[config.mk]
export PLATFORM = asap7
export DESIGN_NAME = serial_frame_sequencer_flat
export DESIGN_NICKNAME = d
export VERILOG_FILES = /design/src/rtl/serial_frame_sequencer_if.sv /design/src/rtl/serial_frame_sequencer.sv /design/src/flat_wrapper.sv
export SDC_FILE = /design/constraint.sdc
export NUM_CORES = 1
export LEC_CHECK = 0
export BUFFER_PORTS_ARGS = -buffer_cell BUFx4_ASAP7_75t_R
export CORE_AREA = 1 1 5.1 5.3
export CORNER = BC
export CTS_CLUSTER_DIAMETER = 10
export DETAILED_ROUTE_END_ITERATION = 10
export DIE_AREA = 0 0 6.1 6.3
export PLACE_DENSITY = 0.77
export SETUP_SLACK_MARGIN = 40.0
export SKIP_LAST_GASP = 1
export SYNTH_ARGS = -nofsm -noshare
export SYNTH_HDL_FRONTEND = slang
export SYNTH_SLANG_ARGS = --single-unit
[constraint.sdc]
# times in ps, capacitances in fF
create_clock -name i_clk -period 493 [get_ports i_clk]
set_clock_uncertainty 15 [all_clocks]
set_input_delay 98.6 -clock i_clk [delete_from_list [all_inputs] [get_ports i_clk]]
set_output_delay 98.6 -clock i_clk [all_outputs]
set_load 1 [all_outputs]
[src/rtl/serial_frame_sequencer_if.sv]
// Word-in / bit-out port bundle for the serial frame sequencer.
// The source drives the valid word and bit tick; the sequencer returns ready, the line, and its status.
interface serial_frame_sequencer_if #(
  parameter int WIDTH = 4
);
  logic             i_vld;
  logic [WIDTH-1:0] i_dat;
  logic             o_rdy;
  logic             i_en;
  logic             o_so;
  logic             o_busy;
  logic             o_done;
  logic [1:0]       o_state;

  modport master (
    output i_vld, i_dat, i_en,
    input  o_rdy, o_so, o_busy, o_done, o_state
  );

  modport slave (
    input  i_vld, i_dat, i_en,
    output o_rdy, o_so, o_busy, o_done, o_state
  );
endinterface

[src/rtl/serial_frame_sequencer.sv]
// Serializes each accepted word as start(0), WIDTH data bits, stop(1); first SO change 1 cycle after handshake.
// Ready only in IDLE (including the DONE cycle); every bit period is held until the next i_en tick.
module serial_frame_sequencer #(
  parameter int WIDTH     = 4,
  parameter bit MSB_FIRST = 1'b1
) (
  input logic                 i_clk,
  input logic                 i_rst_n,
  serial_frame_sequencer_if.slave bus
);

  localparam int CW = $clog2(WIDTH + 1);

  typedef enum logic [1:0] {
    IDLE  = 2'b00,
    START = 2'b01,
    DATA  = 2'b10,
    STOP  = 2'b11
  } state_t;

  state_t           r_state;
  state_t           w_state_nxt;
  logic [WIDTH-1:0] r_shift;
  logic [WIDTH-1:0] w_shift_nxt;
  logic [WIDTH-1:0] w_shift_adv;
  logic [CW-1:0]    r_cnt;
  logic [CW-1:0]    w_cnt_nxt;
  logic             r_so;
  logic             w_so_nxt;
  logic             r_done;
  logic             w_done_nxt;

  // The outgoing end sits at the top for MSB-first and at bit 0 for LSB-first.
  assign w_shift_adv = MSB_FIRST ? {r_shift[WIDTH-2:0], 1'b0} : {1'b0, r_shift[WIDTH-1:1]};

  always_comb begin
    w_state_nxt = r_state;
    w_shift_nxt = r_shift;
    w_cnt_nxt   = r_cnt;
    w_done_nxt  = 1'b0;
    w_so_nxt    = 1'b1;
    case (r_state)
      IDLE: begin
        if (bus.i_vld) begin
          w_state_nxt = START;
          w_shift_nxt = bus.i_dat;
          w_cnt_nxt   = '0;
        end
      end
      START: begin
        if (bus.i_en) w_state_nxt = DATA;
      end
      DATA: begin
        if (bus.i_en) begin
          w_shift_nxt = w_shift_adv;
          w_cnt_nxt   = r_cnt + CW'(1);
          if (r_cnt == CW'(WIDTH - 1)) w_state_nxt = STOP;
        end
      end
      STOP: begin
        if (bus.i_en) begin
          w_state_nxt = IDLE;
          w_done_nxt  = 1'b1;
        end
      end
      default: w_state_nxt = IDLE;
    endcase

    // SO is registered from the next state so the line never glitches.
    case (w_state_nxt)
      START:   w_so_nxt = 1'b0;
      DATA:    w_so_nxt = MSB_FIRST ? w_shift_nxt[WIDTH-1] : w_shift_nxt[0];
      default: w_so_nxt = 1'b1;
    endcase
  end

  always_ff @(posedge i_clk or negedge i_rst_n) begin
    if (!i_rst_n) begin
      r_state <= IDLE;
      r_shift <= '0;
      r_cnt   <= '0;
      r_so    <= 1'b1;
      r_done  <= 1'b0;
    end else begin
      r_state <= w_state_nxt;
      r_shift <= w_shift_nxt;
      r_cnt   <= w_cnt_nxt;
      r_so    <= w_so_nxt;
      r_done  <= w_done_nxt;
    end
  end

  assign bus.o_rdy   = (r_state == IDLE);
  assign bus.o_busy  = (r_state != IDLE);
  assign bus.o_state = r_state;
  assign bus.o_so    = r_so;
  assign bus.o_done  = r_done;

endmodule

[src/flat_wrapper.sv]
// flat-port wrapper written by rule: the top's interface ports become plain ports
module serial_frame_sequencer_flat 
#(
  parameter int WIDTH     = 4,
  parameter bit MSB_FIRST = 1'b1
)
  (i_clk, i_rst_n, bus_i_vld, bus_i_dat, bus_i_en, bus_o_rdy, bus_o_so, bus_o_busy, bus_o_done, bus_o_state);
  serial_frame_sequencer_if #(.WIDTH(WIDTH)) bus_i ();
  input logic i_clk;
  input logic i_rst_n;
  input wire logic [$bits(bus_i.i_vld)-1:0] bus_i_vld;
  input wire logic [$bits(bus_i.i_dat)-1:0] bus_i_dat;
  input wire logic [$bits(bus_i.i_en)-1:0] bus_i_en;
  output wire logic [$bits(bus_i.o_rdy)-1:0] bus_o_rdy;
  output wire logic [$bits(bus_i.o_so)-1:0] bus_o_so;
  output wire logic [$bits(bus_i.o_busy)-1:0] bus_o_busy;
  output wire logic [$bits(bus_i.o_done)-1:0] bus_o_done;
  output wire logic [$bits(bus_i.o_state)-1:0] bus_o_state;
  assign bus_i.i_vld = bus_i_vld;
  assign bus_i.i_dat = bus_i_dat;
  assign bus_i.i_en = bus_i_en;
  assign bus_o_rdy = bus_i.o_rdy;
  assign bus_o_so = bus_i.o_so;
  assign bus_o_busy = bus_i.o_busy;
  assign bus_o_done = bus_i.o_done;
  assign bus_o_state = bus_i.o_state;
  serial_frame_sequencer #(.WIDTH(WIDTH), .MSB_FIRST(MSB_FIRST)) u_core (.i_clk(i_clk), .i_rst_n(i_rst_n), .bus(bus_i));
endmodule
### Yosys cells after proc, flatten, opt, wreduce, memory -nomap -nowiden

Cells that the tools add are included.

| word-level totals | value |
|---|---|
| bits in registers | 11 |
| input bits | 8 |

| operators by class | value |
|---|---|
| add/sub/neg operators | 1 |
| equal/unequal tests | 8 |
| mux-type cells | 15 |
| reductions and logical operators | 4 |

Operators by type and width:

| operator | number |
|---|---|
| 2-to-1 mux 2 bit | 5 |
| 2-to-1 mux 4 bit | 2 |
| case mux 2 bit (4 select lines) | 1 |
| case mux 4 bit (2 select lines) | 1 |
| equality test 2 bit (second input constant) | 3 |
| 2-to-1 mux 3 bit | 2 |
| case mux 3 bit (2 select lines) | 1 |
| equality test 2 x 1 -> 1 bit (second input constant) | 2 |
| inequality test 2 bit (second input constant) | 2 |
| nonzero test 2 bit | 2 |
| adder 3 x 1 -> 3 bit (second input constant) | 1 |
| equality test 3 x 2 -> 1 bit (second input constant) | 1 |
| AND reduction 3 bit | 1 |
| logical NOT 2 bit | 1 |
| 2-to-1 mux 1 bit | 2 |
| case mux 1 bit (2 select lines) | 1 |

### Logic depth before layout (Yosys ltp)

Gate-level depths: netlist of run 1.

| depth | value |
|---|---|
| depth after elaboration | 6 |
| depth in mapped cells | 5 |
| gate-level depth less buffers | 4 |

### Worst setup path before layout of run 1

No wires, ideal clock.

| timing path | value |
|---|---|
| path type | input-to-reg |
| start point | input bus_i_en |
| end point | register u_core.r_so (netlist: u_core.bus.o_so) |
| setup time | 15.1 ps |
| arrival | 171.9 ps |
| setup slack | 291.0 ps |
| stages | 4 |
| buffers on the path | 0 |
| cells stage by stage | INVx1 > OR5x1 > AND4x2 > AOI21x1 |

| between the ends | value |
|---|---|
| cells in the longest elaborated chain, start to end | 4 |
| elaborated cells on any way between the ends | 9 |

Ends and longest elaborated chain:

| what | RTL line | RTL |
|---|---|---|
| start: declaration | flat_wrapper.sv:13 | `input wire logic [$bits(bus_i.i_en)-1:0] bus_i_en;` |
| 2-to-1 mux 2 bit (on tied branches) | serial_frame_sequencer.sv:61, serial_frame_sequencer.sv:51, serial_frame_sequencer.sv:54 |  |
| case mux 2 bit (4 select lines) | serial_frame_sequencer.sv:42 | `case (r_state)` |
| equality test 2 bit / equality test 2 x 1 -> 1 bit (equally long branches) | serial_frame_sequencer.sv:70 | `case (w_state_nxt)` |
| case mux 1 bit (2 select lines) * | serial_frame_sequencer.sv:70 |  |
| via u_core.w_so_nxt | serial_frame_sequencer.sv:29 | `logic w_so_nxt;` |
| end signal: assignment | serial_frame_sequencer.sv:88 | `r_so <= w_so_nxt;` |
| end: declaration | serial_frame_sequencer.sv:28 | `logic r_so;` |

The timed path passes the listed nets; every way through them passes the cells marked *. The select of a mux whose other input is x is not followed.
A chain may end at the register's enable or synchronous reset.

### Worst setup path after layout of run 1

| timing path | value |
|---|---|
| start point | register u_core.r_state[0] (netlist: u_core.bus.o_state[0]) |
| end point | output bus_o_rdy |

| between the ends | value |
|---|---|
| cells in the longest elaborated chain, start to end | 1 |

Ends and longest elaborated chain:

| what | RTL line | RTL |
|---|---|---|
| start: declaration | serial_frame_sequencer.sv:21 | `state_t r_state;` |
| start signal: assignment | serial_frame_sequencer.sv:85 | `r_state <= w_state_nxt;` |
| logical NOT 2 bit | serial_frame_sequencer.sv:93 | `assign bus.o_rdy = (r_state == IDLE);` |
| end: declaration | flat_wrapper.sv:14 | `output wire logic [$bits(bus_i.o_rdy)-1:0] bus_o_rdy;` |

Every way passes these cells.

==> impl_metrics.env, run 1 <==
export IMPL_status="completed"
export IMPL_period_share_pct=54.7
export IMPL_critPathArrivalTime_ps=156
export IMPL_async_reset_ff_share_pct=100
export IMPL_critical_path_buf_inv_count=2
export IMPL_yosys_warnings=1
export IMPL_cts_made_buffers=3
export IMPL_initial_utilization_pct=51.8
export IMPL_cp_required_ps=379
export IMPL_syn2layout_area_growth_pct=31.0
export IMPL_fp_dieW_um=6.10
export IMPL_yosys_cell_types_count=23
export IMPL_fin_crit_ps=269
export IMPL_ys_seq_area_share_pct=49.1
export IMPL_grt_pass1_vias=612
export IMPL_highest_layer="M5"
export IMPL_die_area_um2=38.4
export IMPL_gr_total_overflow=0
export IMPL_crit_family="flip-flops"
export IMPL_crit_fanout=12
export IMPL_slew_headroom_pct=75.8
export IMPL_p_per_area_nw_per_um2=15800
export IMPL_maxCapViolations=0
export IMPL_grt_pass1_wl_um=251
export IMPL_wl_per_cell_um=1.26
export IMPL_hold_class="register to register"
export IMPL_wl_m3_um=68
export IMPL_hold_viol=0
export IMPL_route_m4_wl_um=13
export IMPL_ys_flop_type="DFFASRHQNx1"
export IMPL_ant_nets=0
export IMPL_drc=0
export IMPL_grt_usage_pct=5.33
export IMPL_worstPathCellList="NAND2x1 -> INVx1 -> BUFx4"
export IMPL_leakagePower_nw=4.86
export IMPL_io_pins=14
export IMPL_netlist_instances=58
export IMPL_rows=15
export IMPL_avgSynthCellArea_um2=0.147
export IMPL_dpl_hpwl_um=109
export IMPL_max_stage_delay_ps=73
export IMPL_fill_cells=105
export IMPL_port_buffers=13
export IMPL_fmax_mhz=3710
export IMPL_rsz0062_at_grt="no"
export IMPL_gp_congestion=0.509
export IMPL_worst_setup_path_end_kind="output pin"
export IMPL_ctsHtreeMaxLevel=1
export IMPL_clockBufferDepth=2
export IMPL_finalSetupTns_ps=0
export IMPL_cts_root_buffer="BUFx2"
export IMPL_clkLatencyLatePin_ps=29
export IMPL_synth_area_um2=8.50
export IMPL_drt_wl_total_um=142
export IMPL_setup_viol=0
export IMPL_synth_seq_cells=11
export IMPL_antenna_cells=0
export IMPL_crit_path_top_delay_cell="DFFASRHQNx1"
export IMPL_clk_pin_slew_ps=15
export IMPL_cts_setup_buffers=0
export IMPL_peakVddDrop_mv=3.55
export IMPL_m2Wirelength_um=49
export IMPL_post_cts_resize_count=0
export IMPL_drtIter0Drc=9
export IMPL_drive_above_1_share_pct=33.7
export IMPL_cts_sinks=11
export IMPL_crit_type="register to output pin"
export IMPL_tritoncts="built"
export IMPL_firstDrtPassIters=3
export IMPL_viasPerCell=5.36
export IMPL_vias=606
export IMPL_maxSlewViolCount=0
export IMPL_worst_pin_slew_ps=77.3
export IMPL_cp_start_kind="register"
export IMPL_nNetsFinal=92
export IMPL_holdBufCountCts=0
export IMPL_fin_hold_ws_ps=25.2
export IMPL_core_um2=16.4
export IMPL_die_h_um=6.30
export IMPL_grt_max_degree=13
## power by group
group | switching, W | internal [W] | total (W)
logic | 0.0000382 | 0.0000464 | 0.0000846
registers | 0.0000164 | 0.0000532 | 0.0000696
clock network | 0.0000111 | 0.0000108 | 0.0000218
## cell usage after synthesis (all sizes together), types with 2 or more instances
cell type | number | area share [%]
AO32 | 3 | 4.1
INV | 14 | 7.4
BUF | 2 | 3.4
NAND2 | 3 | 3.1
AND4 | 2 | 2.6
OA21 | 3 | 3.6
AND3 | 2 | 2.1
AO21 | 4 | 4.3
AND2 | 3 | 3.1
DFFASRHQN | 11 | 49
AOI22 | 2 | 3.4
## layer usage
metal | GRT usage, % | vias to the layer above
M1 | - | 232
M2 | 10.8 | 329
M3 | 9.11 | 34
M4 | 2.98 | 11
M5 | 3.70 | 0
M6 | 0 | 0
M7 | 0 | -
## worst paths after layout
kind / from / endpoint / slack, ps / depth (start not counted)
worst max-delay path: u_core.bus.o_state[0] / bus_o_rdy / 224 / 3
worst min-delay path: u_core.r_cnt[2] / u_core.r_cnt[2] / 25 / 1
worst max register to register: u_core.bus.o_state[0] / u_core.r_cnt[0] / 305 / 4
worst min register to register: u_core.r_cnt[2] / u_core.r_cnt[2] / 25 / 1
max in group asynchronous: i_rst_n / u_core.bus.o_so / 390 / 1
min in group asynchronous: i_rst_n / u_core.r_shift[3] / 53 / 1
## flip-flops by register name (all words and copies together) (netlist names)
name / count
u_core.r_shift: 4
u_core.r_cnt: 3
u_core.bus.o_state: 2
u_core.bus.o_done: 1
u_core.bus.o_so: 1
## cell usage in the layout (no fill, tap or decap), types with 3 or more instances in the layout
master / instances
AND2x2: 3
AO21x1: 3
AO32x1: 3
BUFx2: 4
BUFx4: 13
DFFASRHQNx1: 11
INVx1: 13
NAND2x1: 3
OA21x2: 3
TIEHIx1: 11
## cells by family after synthesis
logic type	share of synthesized area, %
DFF	49.1
buffers and inverters	10.8
and+or+nand+nor	16.1
other	0.515
AOI/OAI and AO/OA	23.5
## area by class of cell
type                    count  area [µm²]  share of cell area [%]
tie cells                  11       0.481                    4.32
flip-flops and latches     11        4.17                    37.4
well taps                  30       0.875                    7.85
multi-input cells          30        3.37                    30.2
repair buffers             13        1.33                    11.9
inverters                  14       0.627                    5.63
clock buffers               4       0.292                    2.62
## per-stage QoR
| stage | instances | worst slack [ps] | total power, W | area [µm²] | utilization (%) |
|---|---|---|---|---|---|
| floorplan | 68 | 291 | 0.000138 | 8.94 | - |
| global placement | 109 | 261 | 0.000154 | 10.8 | 66.1 |
| detailed placement | 109 | 259 | 0.000155 | 10.8 | 66.1 |
| CTS | 113 | 225 | 0.000177 | 11.1 | 67.9 |
| global route | 113 | 219 | 0.000182 | 11.1 | 67.9 |
| finish | 113 | 224 | 0.000176 | 11.1 | 67.9 |
(Power assumes the default switching activity.)
==> run 2, diff against run 1 <==
- CORE_AREA: 1 1 5.1 5.3 -> not set
- CORE_MARGIN: not set -> 1
- CORE_UTILIZATION: not set -> 52
- DIE_AREA: 0 0 6.1 6.3 -> not set
- clock period: 493 -> 260 ps (I/O delays scaled with it)
==> run 2 against run 1 <==
Critical path depth unchanged. Total power up 91%. Cell area rose by 0.26%. Worst hold slack worse by 20 ps. Combinational power increased by 100%. Wire length down 2.8%. Clock-buffer cell count stayed put. Non-clock buffer count increased by 1. Flip-flop and latch count unchanged. Critical endpoint unchanged.
==> impl_metrics.env, run 2 (synthesis results as in run 1) <==
export IMPL_nNetsFinal=93
export IMPL_vias=588
export IMPL_grt_pass1_wl_um=232
export IMPL_wl_per_cell_um=1.23
export IMPL_crit_fanout=8
export IMPL_fmax_mhz=4790
export IMPL_crit_type="register to output pin"
export IMPL_p_per_area_nw_per_um2=30200
export IMPL_die_area_um2=36.5
export IMPL_worst_setup_path_end_kind="output pin"
export IMPL_tritoncts="built"
export IMPL_drt_wl_total_um=138
export IMPL_reg2reg_from="u_core.bus.o_state[1]"
export IMPL_io_pins=14
export IMPL_port_buffers=13
export IMPL_fill_cells=82
export IMPL_period_share_pct=80.3
export IMPL_drive_above_1_share_pct=34.5
export IMPL_slew_headroom_pct=81.3
export IMPL_p_seq_share_pct=36.8
export IMPL_firstDrtPassIters=2
export IMPL_core_um2=15.1
export IMPL_rsz0062_at_grt="no"
export IMPL_max_stage_delay_ps=65
export IMPL_swShare_pct=37.1
export IMPL_setup_viol=0
export IMPL_hold_viol=0
export IMPL_grt_max_degree=12
export IMPL_layout_common_cells="13 x INVx1, 13 x BUFx4, 11 x DFFASRHQNx1, 11 x TIEHIx1, 4 x BUFx2"
export IMPL_syn2layout_area_growth_pct=31.4
export IMPL_clockBufferDepth=2
export IMPL_maxCapViolations=0
export IMPL_numPlacedInstances=107
export IMPL_initial_utilization_pct=56.3
export IMPL_rows=14
export IMPL_crit_path_top_delay_cell="DFFASRHQNx1"
export IMPL_p_comb_share_pct=51.0
export IMPL_cts_made_buffers=3
export IMPL_hold_class="input port to asynchronous set/reset pin"
export IMPL_drtIter0Drc=4
export IMPL_p_sw_w=0.000125
export IMPL_clkLatencyLatePin_ps=30
export IMPL_fp_dieW_um=6.04
export IMPL_ant_nets=0
export IMPL_gr_total_overflow=0
export IMPL_regMostFlops="u_core.r_shift"
export IMPL_peakVddDrop_mv=6.28
export IMPL_drc=0
export IMPL_worstPathCellList="NAND2x1 -> INVx1 -> BUFx4"
export IMPL_cts_sinks=11
export IMPL_maxSlewViolCount=0
export IMPL_largest_register_ff_count=4
export IMPL_grt_pass1_vias=603
export IMPL_place_area_um2=10.8
export IMPL_viasPerCell=5.25
export IMPL_fin_crit_ps=209
export IMPL_final_area_um2=11.2
export IMPL_multiInputGateArea_um2=3.37
export IMPL_cp_start_kind="register"
export IMPL_setup_worst_path_start="u_core.bus.o_state[1]"
export IMPL_post_cts_resize_count=0
export IMPL_status="completed"
export IMPL_critPathArrivalTime_ps=142
export IMPL_grt_usage_pct=5.38
export IMPL_dpl_hpwl_um=108
export IMPL_fin_util_pct=73.9
export IMPL_r2r_slack_ps=76
export IMPL_ctsHtreeMaxLevel=1
export IMPL_cts_root_buffer="BUFx2"
export IMPL_intPower_w=0.000212
export IMPL_worst_pin_slew_ps=59.8
export IMPL_die_h_um=6.04
export IMPL_cp_required_ps=193
export IMPL_pwr_share_clk_pct=12.2
export IMPL_seqCellArea_um2=4.17
export IMPL_clk_pin_slew_ps=15
export IMPL_gp_congestion=0.510
export IMPL_antenna_cells=0
export IMPL_cts_setup_buffers=1
export IMPL_leakagePower_nw=4.95
export IMPL_finalSetupTns_ps=0
export IMPL_fin_cells=112
export IMPL_holdBufCountCts=0
-- run 2: cell types whose count changed in the layout (fill, tap and decap cells not counted), sizes merged --
cell	before	now
BUF	17	18
-- run 2: final cells by class --
cell class	count	area share, %
Inverter	14	5.61
Timing Repair Buffer	14	12.7
Tie cell	11	4.31
Tap cell	28	7.31
Sequential cell	11	37.3
Multi-Input combinational cell	30	30.2
Clock buffer	4	2.61
-- run 2: per-layer routing --
layer / up-vias / track usage [%] / wire length [µm]
M1: 234 / - / -
M2: 306 / 9.88 / 48
M3: 38 / 9.87 / 61
M4: 10 / 3.10 / 18
M5: 0 / 3.93 / 9
M6: 0 / 0 / 0
M7: - / 0 / 0
-- run 2: power by group through the flow --
stage | Clock, W | Sequential (W) | Combinational [W]
after floorplan | 0 | 0.000117 | 0.000145
after global placement | 0 | 0.000133 | 0.000159
after detailed placement | 0 | 0.000133 | 0.000160
after CTS | 0.0000418 | 0.000124 | 0.000172
after global routing | 0.0000446 | 0.000126 | 0.000179
final | 0.0000412 | 0.000124 | 0.000172
-- run 2: stage by stage --
stage,power (W),hold slack (ps),worst slack [ps]
floorplan,0.000262,11.2,97.5
global placement,0.000292,24.2,74.9
detailed placement,0.000294,24.9,73.2
CTS,0.000338,5.19,50.7
global route,0.000350,3.74,43.9
finish,0.000337,4.89,51.2
-- run 2: worst paths after layout --
path	to	cells after the start
min	u_core.r_shift[3]	1
max reg2reg	u_core.r_cnt[0]	4
min in group i_clk	u_core.r_cnt[2]	1
min reg2reg	u_core.r_cnt[2]	1
max in group asynchronous	u_core.bus.o_so	1
max	bus_o_rdy	3
-- run 2: critical path: cells and delay by family (launching register included) --
family	cells	cell delay [ps]
buf+inv	2	26
simple gates	1	19
flops	1	65
==> run 3, diff against run 2 <==
- CORE_UTILIZATION: 52 -> 47
- PLACE_DENSITY: 0.77 -> 0.74
- clock period: 260 -> 170 ps (I/O delays scaled with it)
==> run 3 against run 2 <==
The flow now finishes with violations (setup timing). Combinational power increased to 2.7 times the previous value. Total power is 110% higher. Cell count grew 15%. Largest power group unchanged.
==> impl_metrics.env, run 3 (synthesis results as in run 1) <==
export IMPL_ant_nets=0
export IMPL_grt_max_degree=11
export IMPL_fill_cells=71
export IMPL_drt_wl_total_um=207
export IMPL_drtIter0Drc=8
export IMPL_layout_common_cells="11 x INVx1, 11 x DFFASRHQNx1, 11 x TIEHIx1, 9 x BUFx6f"
export IMPL_r2r_slack_ps=-7
export IMPL_cts_made_buffers=3
export IMPL_crit_type="register to register"
export IMPL_p_per_area_nw_per_um2=51300
export IMPL_fin_util_pct=80.8
export IMPL_hold_viol=0
export IMPL_clockBufferDepth=2
export IMPL_drive_above_1_share_pct=51.5
export IMPL_fin_crit_ps=177
export IMPL_violations="setup timing"
export IMPL_syn2layout_area_growth_pct=62.1
export IMPL_status="complete, but fails checks"
export IMPL_rsz0062_at_grt="yes"
export IMPL_grt_pass1_wl_um=299
export IMPL_fin_cells=129
export IMPL_drc=0
export IMPL_hold_class="input port to asynchronous set/reset pin"
export IMPL_antenna_cells=0
export IMPL_rows=15
export IMPL_grt_pass1_vias=688
export IMPL_gp_congestion=0.508
export IMPL_cp_required_ps=172
export IMPL_regMostFlops="u_core.r_shift"
export IMPL_largest_register_ff_count=4
export IMPL_die_area_um2=39.1
export IMPL_wl_per_cell_um=1.60
export IMPL_port_buffers=13
export IMPL_vias=708
export IMPL_regToRegEndpoint="u_core.r_cnt[0]"
export IMPL_detailedPlace_worstSlack_ps=6.96
export IMPL_worst_pin_slew_ps=33.2
export IMPL_core_um2=17.1
export IMPL_setup_viol=6
export IMPL_route_m4_wl_um=27
export IMPL_io_pins=14
export IMPL_finalSetupTns_ps=-19.6
export IMPL_die_h_um=6.25
export IMPL_period_share_pct=104
export IMPL_peakVddDrop_mv=14.2
export IMPL_seqCellArea_um2=4.17
export IMPL_gr_total_overflow=0
export IMPL_wl_m3_um=107
export IMPL_reg2reg_from="u_core.bus.o_state[0]"
export IMPL_viasPerCell=5.49
export IMPL_fp_dieW_um=6.25
export IMPL_maxCapViolations=0
export IMPL_setup_ws_ps=-6.75
export IMPL_grt_usage_pct=6.65
export IMPL_slew_headroom_pct=89.6
export IMPL_clkLatencyLatePin_ps=30
export IMPL_multiInputGateArea_um2=3.70
export IMPL_firstDrtPassIters=3
export IMPL_cp_start_kind="register"
export IMPL_worstRegToRegCells=6
export IMPL_fmax_mhz=5660
export IMPL_numPlacedInstances=112
export IMPL_worst_setup_path_end_kind="register"
export IMPL_m2Wirelength_um=64
export IMPL_cts_root_buffer="BUFx2"
export IMPL_critPathArrivalTime_ps=178
export IMPL_ctsHtreeMaxLevel=1
export IMPL_initial_utilization_pct=49.8
export IMPL_highest_layer="M5"
export IMPL_tritoncts="built"
export IMPL_nNetsFinal=108
export IMPL_cts_sinks=11
export IMPL_clk_pin_slew_ps=15
export IMPL_maxSlewViolCount=0
export IMPL_leakagePower_nw=7.69
export IMPL_crit_fanout=6
export IMPL_dpl_hpwl_um=115
-- run 3: changes by cell type in the layout (fill, tap and decap cells not counted), sizes merged --
cell,before,now
BUF,18,33
-- run 3: worst max-delay path by stage --
stage                                        to  cells past startpoint  slack (ps)             startpoint
final                           u_core.r_cnt[0]                      6          -7  u_core.bus.o_state[0]
after global placement    u_core.bus.o_state[0]                      5           9  u_core.bus.o_state[0]
after global routing            u_core.r_cnt[0]                      6         -11  u_core.bus.o_state[0]
after floorplan                 u_core.r_cnt[0]                      5          10  u_core.bus.o_state[0]
after detailed placement  u_core.bus.o_state[0]                      5           7  u_core.bus.o_state[0]
after CTS                       u_core.r_cnt[0]                      6          -2  u_core.bus.o_state[1]
-- run 3: where the power goes --
group          switching (W)  leakage (nW)  internal [W]
sequential         0.0000241          1.24      0.000154
clock              0.0000325         0.174     0.0000312
combinational       0.000198          6.28      0.000268
-- run 3: layout make-up --
cell class | count | area share, %
Tie cell | 11 | 3.49
Timing Repair Buffer | 29 | 25.6
Inverter | 14 | 5.29
Clock buffer | 4 | 2.12
Tap cell | 30 | 6.35
Sequential cell | 11 | 30.3
Multi-Input combinational cell | 30 | 26.9
-- run 3: metrics by stage --
| stage | total power (W) | instance area (µm²) | hold WS, ps |
|---|---|---|---|
| floorplan | 0.000408 | 9.08 | -6.79 |
| global placement | 0.000479 | 11.4 | 24.5 |
| detailed placement | 0.000481 | 11.4 | 24.1 |
| CTS | 0.000626 | 13.0 | 4.66 |
| global route | 0.000730 | 13.8 | 2.84 |
| finish | 0.000707 | 13.8 | 4.40 |
-- run 3: metal layers --
| metal | vias to the layer above | track usage [%] |
|---|---|---|
| M7 | - | 0 |
| M6 | 0 | 0 |
| M5 | 0 | 3.56 |
| M4 | 10 | 3.82 |
| M3 | 62 | 12.5 |
| M2 | 373 | 13.1 |
| M1 | 263 | - |
-- run 3: timing repair --
item	4_1_cts	5_1_grt
hold buffers	3	0
setup endpoints to repair	17	17
setup buffers	6	4
resized for setup	11	14
pin swaps	5	3
endpoints found under the hold margin	11	0
-- run 3: critical path, stage by stage (launching register included) --
cell         delay, ps
DFFASRHQNx1         44
BUFx6f              18
BUFx12f             14
NAND3x2             12
OA31x2              30
AND2x2              17
AO21x2              12
